## src/rtl/top_uart.sv

```systemverilog
// UART echo: an 8N1 receiver fills a one-entry holding register that an 8N1 transmitter drains.
// The newest valid byte overwrites an unsent one; framing errors and start-bit glitches are dropped.
module top_uart #(
    parameter int CLK_FREQ     = 50_000_000,
    parameter int BAUD_RATE    = 115200,
    parameter int CLKS_PER_BIT = CLK_FREQ / BAUD_RATE
) (
    input  logic sys_clk,
    input  logic sys_rst,
    input  logic rx_data,
    output logic tx_data
);
    localparam int CW = $clog2(CLKS_PER_BIT);
    localparam logic [CW-1:0] BIT_LAST  = CW'(CLKS_PER_BIT - 1);
    localparam logic [CW-1:0] HALF_LAST = CW'(CLKS_PER_BIT / 2 - 1);
    localparam logic [CW-1:0] CNT_ZERO  = {CW{1'b0}};
    localparam logic [CW-1:0] CNT_ONE   = {{(CW-1){1'b0}}, 1'b1};

    typedef enum logic [1:0] {
        ST_IDLE  = 2'd0,
        ST_START = 2'd1,
        ST_DATA  = 2'd2,
        ST_STOP  = 2'd3
    } state_t;

    logic          sync1_r;
    logic          sync2_r;
    state_t        rx_state_r;
    logic [CW-1:0] rx_cnt_r;
    logic [2:0]    rx_bit_r;
    logic [7:0]    rx_shift_r;
    logic [7:0]    hold_r;
    logic          pending_r;
    state_t        tx_state_r;
    logic [CW-1:0] tx_cnt_r;
    logic [2:0]    tx_bit_r;
    logic [7:0]    tx_shift_r;
    logic          tx_r;
    logic          tx_take_s;

    // Two-flop synchronizer for the asynchronous serial input, idling high.
    always_ff @(posedge sys_clk) begin
        if (sys_rst) begin
            sync1_r <= 1'b1;
            sync2_r <= 1'b1;
        end else begin
            sync1_r <= rx_data;
            sync2_r <= sync1_r;
        end
    end

    // Transmitter claims the held byte whenever it is idle.
    always_comb begin
        tx_take_s = (tx_state_r == ST_IDLE) && pending_r;
    end

    // Receive FSM plus holding register; a new valid byte wins over a same-cycle claim.
    always_ff @(posedge sys_clk) begin
        if (sys_rst) begin
            rx_state_r <= ST_IDLE;
            rx_cnt_r   <= CNT_ZERO;
            rx_bit_r   <= 3'd0;
            rx_shift_r <= 8'h00;
            hold_r     <= 8'h00;
            pending_r  <= 1'b0;
        end else begin
            if (tx_take_s) begin
                pending_r <= 1'b0;
            end
            case (rx_state_r)
                ST_IDLE: begin
                    rx_cnt_r <= CNT_ZERO;
                    rx_bit_r <= 3'd0;
                    if (!sync2_r) rx_state_r <= ST_START;
                    else          rx_state_r <= ST_IDLE;
                end
                ST_START: begin
                    if (rx_cnt_r == HALF_LAST) begin
                        rx_cnt_r   <= CNT_ZERO;
                        rx_state_r <= sync2_r ? ST_IDLE : ST_DATA;
                    end else begin
                        rx_cnt_r <= rx_cnt_r + CNT_ONE;
                    end
                end
                ST_DATA: begin
                    if (rx_cnt_r == BIT_LAST) begin
                        rx_cnt_r   <= CNT_ZERO;
                        rx_shift_r <= {sync2_r, rx_shift_r[7:1]};
                        if (rx_bit_r == 3'd7) rx_state_r <= ST_STOP;
                        else                  rx_bit_r   <= rx_bit_r + 3'd1;
                    end else begin
                        rx_cnt_r <= rx_cnt_r + CNT_ONE;
                    end
                end
                ST_STOP: begin
                    if (rx_cnt_r == BIT_LAST) begin
                        rx_cnt_r   <= CNT_ZERO;
                        rx_state_r <= ST_IDLE;
                        if (sync2_r) begin
                            hold_r    <= rx_shift_r;
                            pending_r <= 1'b1;
                        end
                    end else begin
                        rx_cnt_r <= rx_cnt_r + CNT_ONE;
                    end
                end
                default: rx_state_r <= ST_IDLE;
            endcase
        end
    end

    // Transmit FSM; the line is driven straight from tx_r so it never glitches.
    always_ff @(posedge sys_clk) begin
        if (sys_rst) begin
            tx_state_r <= ST_IDLE;
            tx_cnt_r   <= CNT_ZERO;
            tx_bit_r   <= 3'd0;
            tx_shift_r <= 8'h00;
            tx_r       <= 1'b1;
        end else begin
            case (tx_state_r)
                ST_IDLE: begin
                    tx_cnt_r <= CNT_ZERO;
                    tx_bit_r <= 3'd0;
                    if (pending_r) begin
                        tx_shift_r <= hold_r;
                        tx_r       <= 1'b0;
                        tx_state_r <= ST_START;
                    end else begin
                        tx_r <= 1'b1;
                    end
                end
                ST_START: begin
                    if (tx_cnt_r == BIT_LAST) begin
                        tx_cnt_r   <= CNT_ZERO;
                        tx_r       <= tx_shift_r[0];
                        tx_state_r <= ST_DATA;
                    end else begin
                        tx_cnt_r <= tx_cnt_r + CNT_ONE;
                    end
                end
                ST_DATA: begin
                    if (tx_cnt_r == BIT_LAST) begin
                        tx_cnt_r <= CNT_ZERO;
                        if (tx_bit_r == 3'd7) begin
                            tx_r       <= 1'b1;
                            tx_state_r <= ST_STOP;
                        end else begin
                            tx_bit_r   <= tx_bit_r + 3'd1;
                            tx_shift_r <= {1'b0, tx_shift_r[7:1]};
                            tx_r       <= tx_shift_r[1];
                        end
                    end else begin
                        tx_cnt_r <= tx_cnt_r + CNT_ONE;
                    end
                end
                ST_STOP: begin
                    if (tx_cnt_r == BIT_LAST) begin
                        tx_cnt_r   <= CNT_ZERO;
                        tx_state_r <= ST_IDLE;
                    end else begin
                        tx_cnt_r <= tx_cnt_r + CNT_ONE;
                    end
                end
                default: begin
                    tx_state_r <= ST_IDLE;
                    tx_r       <= 1'b1;
                end
            endcase
        end
    end

    assign tx_data = tx_r;

endmodule

```

## config.mk

```make
export PLATFORM = asap7
export DESIGN_NAME = top_uart
export DESIGN_NICKNAME = d
export VERILOG_FILES = /design/src/rtl/top_uart.sv
export SDC_FILE = /design/constraint.sdc
export NUM_CORES = 1
export LEC_CHECK = 0
export BUFFER_PORTS_ARGS = -buffer_cell BUFx2_ASAP7_75t_R
export CORE_ASPECT_RATIO = 0.75
export CORE_MARGIN = 3
export CORE_UTILIZATION = 56
export CORNER = WC
export DETAILED_ROUTE_END_ITERATION = 10
export GPL_TIMING_DRIVEN = 0
export PLACE_DENSITY = 0.8
export SLEW_MARGIN = 15
export SYNTH_ARGS = -nofsm -noshare
export SYNTH_HDL_FRONTEND = slang
export SYNTH_SLANG_ARGS = --single-unit
export TNS_END_PERCENT = 1
```

## constraint.sdc

```tcl
# times in ps, capacitances in fF
create_clock -name sys_clk -period 480 [get_ports sys_clk]
set_clock_uncertainty 10 [all_clocks]
set_input_delay 72 -clock sys_clk [delete_from_list [all_inputs] [get_ports sys_clk]]
set_output_delay 72 -clock sys_clk [all_outputs]
set_load 10 [all_outputs]
```

==> qor.csv <==
stage;metric;value;unit
route;vias_per_cell;6.54;
setup_path;r2r-end;hold_r[2];
worst_hold_path;hold_class;in -> reg;
global_routing;use_m4;0.0122;
floorplanning;initial_utilization;0.587;
clock_network;numCtsBuffers;5;
route;first_pass_iters;4;
sta;period_share;0.991;
global_routing;top_usage_layer;M2;
sta;finalHoldViolCount;0;
floorplanning;core_area;67.9;µm²
logic_synthesis;yosysSeqAreaShare;0.410;
floorplanning;fp.dieW;15.7;µm
setup_path;ff2ff_path_depth;7;
global_routing;grt_pass1_vias;2367;
sta;fmax;2100;MHz
placement;port-buffer-count;3;
sta;max_slew_margin;0.704;
setup_path;reg2reg_slack;4;ps
route;drtAntennaViolNets;0;
flow_run;cap_violations;0;
placement;pre_cts_slack;-15.6;ps
worst_hold_path;holdPathStages;3;
logic_synthesis;synth_warnings;1;
sta;period_minus_slack;476;ps
global_routing;gr-usage-all-layers;0.0347;
setup_path;worstSetupPathType;reg -> reg;
global_routing;grt.m2_usage;0.0820;
logic_synthesis;syn_inst;312;
floorplanning;pin_count;4;
power;power_density;4110;mW/mm²
sta;drv_slew;0;
route;drc;0;
global_routing;grt_pass1_wl;990;µm
floorplanning;fp.dieArea;209;µm²
route;wirelength;597;µm
placement;dpl.cell_count;367;
route;wl_per_cell;1.55;µm
sta;finalSetupViolations;0;
setup_path;end_kind;flop;
final_layout;design_area;43.6;µm²
logic_synthesis;ys_ff_latch;56;
logic_synthesis;ys_types;28;
clock_network;cts-root-buf;BUFx2;
run_status;outcome;finished, final reports clean;
clock_network;clk_pin_slew;77;ps
clock_network;cts_tree;built;
logic_synthesis;syn_area_per_cell;0.128;µm²
worst_hold_path;hold_path.startpoint;rx_data;
global_routing;grt_max_degree;18;
logic_synthesis;netlist_area;39.9;µm²
power;p_total;179;µW
sta;worst_slack;4.34;ps
final_layout;drive_gt1_frac;0.380;
sta;rsz0062_at_grt;yes;
logic_synthesis;synthesis.nets;315;
setup_path;arrival;540;ps
final_layout;n_antenna_cell;0;
power;power_leakage;655;nW
clock_network;clk_latency;92;ps
global_routing;grtUsagem3;0.0639;
final_layout;nNetsFinal;336;
global_routing;grt-ovfl-total;0;
clock_network;clkSinkCount;56;
setup_path;r2r-start;rx_cnt_r[5];
setup_path;cp_max_fo;6;
clock_network;h-tree-depth;2;
final_layout;area_growth;9.25;%
clock_network;cts.path.max_buffers;2;
placement;place_area;41.6;µm²
route;num_vias;2524;
final_layout;instances_no_fill;386;
sta;max_slew.worst_pin.slew;94.7;ps
placement;place.gp.congestion;0.496;
route;drt_iter0_markers;46;
floorplanning;rows;26;
final_layout;final_util;0.642;
setup_path;cp_data_required_time;544;ps
setup_path;start_kind;flop;
floorplanning;die-height;13.3;µm
placement;dp.final_hpwl;413;µm
worst_hold_path;min_to;sync1_r;
power;ir_worst_vdd;1.81;mV
layout by cell type, fill, tap and decap left out, types with 3 or more instances in the layout:
cell type and count:
AND2x2 18, AND3x1 21, AO21x1 14, AOI211x1 3, BUFx2 36, BUFx3 9, BUFx6f 10, DFFHQNx1 56
INVx1 36, NAND2x1 34, NOR2x1 7, OA211x2 26, OA21x2 10, OAI21x1 5, OR2x2 7, OR3x1 11
OR4x1 7, OR5x1 4, XOR2x2 3
cells by family after synthesis:
| logic type | Yosys count | share of synthesized area |
|---|---|---|
| and+or+nand+nor | 114 | 0.258 |
| DFF | 56 | 0.410 |
| xor gates and xnor gates | 5 | 0.0201 |
| AOI/OAI and AO/OA | 63 | 0.178 |
| buffers and inverters | 74 | 0.135 |
state kept, by name, indices dropped and copies added (netlist names):
register    count
hold_r          8
pending_r       1
rx_bit_r        3
rx_cnt_r        9
rx_shift_r      8
rx_state_r      2
sync1_r         1
sync2_r         1
tx_bit_r        3
tx_cnt_r        9
tx_data         1
tx_shift_r      8
tx_state_r      2
synth_stat cells:
cell type	number	share of area
BUFx2	18	0.033
AO221x1	1	0.0037
BUFx12f	1	0.0066
AND5x1	2	0.0059
XNOR2x2	2	0.0080
AND2x2	18	0.040
OR4x1	7	0.018
XOR2x2	3	0.012
OAI21x1	5	0.015
OR5x1	4	0.012
INVx1	36	0.040
NOR2x1	7	0.015
AOI21x1	1	0.0029
NAND2x1	35	0.077
OR3x1	11	0.024
AND3x1	21	0.046
BUFx6f	9	0.033
OR2x2	7	0.015
AOI221x1	1	0.0051
BUFx3	9	0.020
AO32x1	2	0.0059
OA21x2	10	0.026
OA211x2	26	0.076
AOI211x1	3	0.013
AO21x1	14	0.031
DFFHQNx1	56	0.41
BUFx4f	1	0.0029
AND4x1	2	0.0051
cell type report:
type	instances	area [µm²]
Fill cell	346	24.3
Clock buffer	7	0.875
Sequential cell	56	16.3
Timing Repair Buffer	16	1.30
Clock inverter	1	0.102
Tap cell	52	1.52
Buffer	36	3.63
Inverter	36	1.57
Multi-Input combinational cell	182	18.2
where the power goes:
part	total, mW	internal, mW	switching [mW]
sequential	0.110	0.109	0.000674
combinational	0.00652	0.00245	0.00357
clock	0.0627	0.0277	0.0350
total	0.179	0.139	0.0393
what timing repair did:
action                                 4_1_cts  5_1_grt
hold buffers                                 1        0
pin swaps                                    0       12
endpoints found under the hold margin        1        0
gates resized for setup                      1        6
setup buffers                                7        3
setup endpoints to repair                   18        5
gates cloned                                 0        2
per-layer routing:
metal	share of wire	up-vias	routed length (µm)
M1	-	1071	-
M2	0.45	1361	268
M3	0.47	81	279
M4	0.060	11	36
M5	0.020	0	12
M6	0	0	0
M7	0	-	0
worst max-delay path by stage:
stage / startpoint / end / slack (ps) / cells past startpoint
floorplan: rx_cnt_r[5] / rx_shift_r[5] / 1 / 8
global placement: rx_cnt_r[5] / rx_shift_r[6] / -13 / 8
detailed placement: rx_cnt_r[5] / rx_shift_r[5] / -16 / 8
CTS: rx_cnt_r[5] / rx_shift_r[5] / 0.4 / 8
global route: rx_cnt_r[8] / hold_r[4] / -7 / 7
finish: rx_cnt_r[5] / hold_r[2] / 4 / 7
metrics by stage:
stage / hold slack [ps] / setup TNS (ps)
2_1_floorplan: 57.4 / 0
3_3_place_gp: 57.9 / -49.2
3_5_place_dp: 59.0 / -57.1
4_1_cts: 15.4 / 0
5_1_grt: 10.4 / -41.7
6_report: 17.2 / 0
critical path, stage by stage, from the launching register on:
cell,delay [ps]
DFFHQNx1,96
OR2x2,40
OR5x1,95
OR5x1,93
BUFx3,44
NAND2x1,17
OA211x2,43
BUFx6f,23
Power figures use the tool's default switching activity.
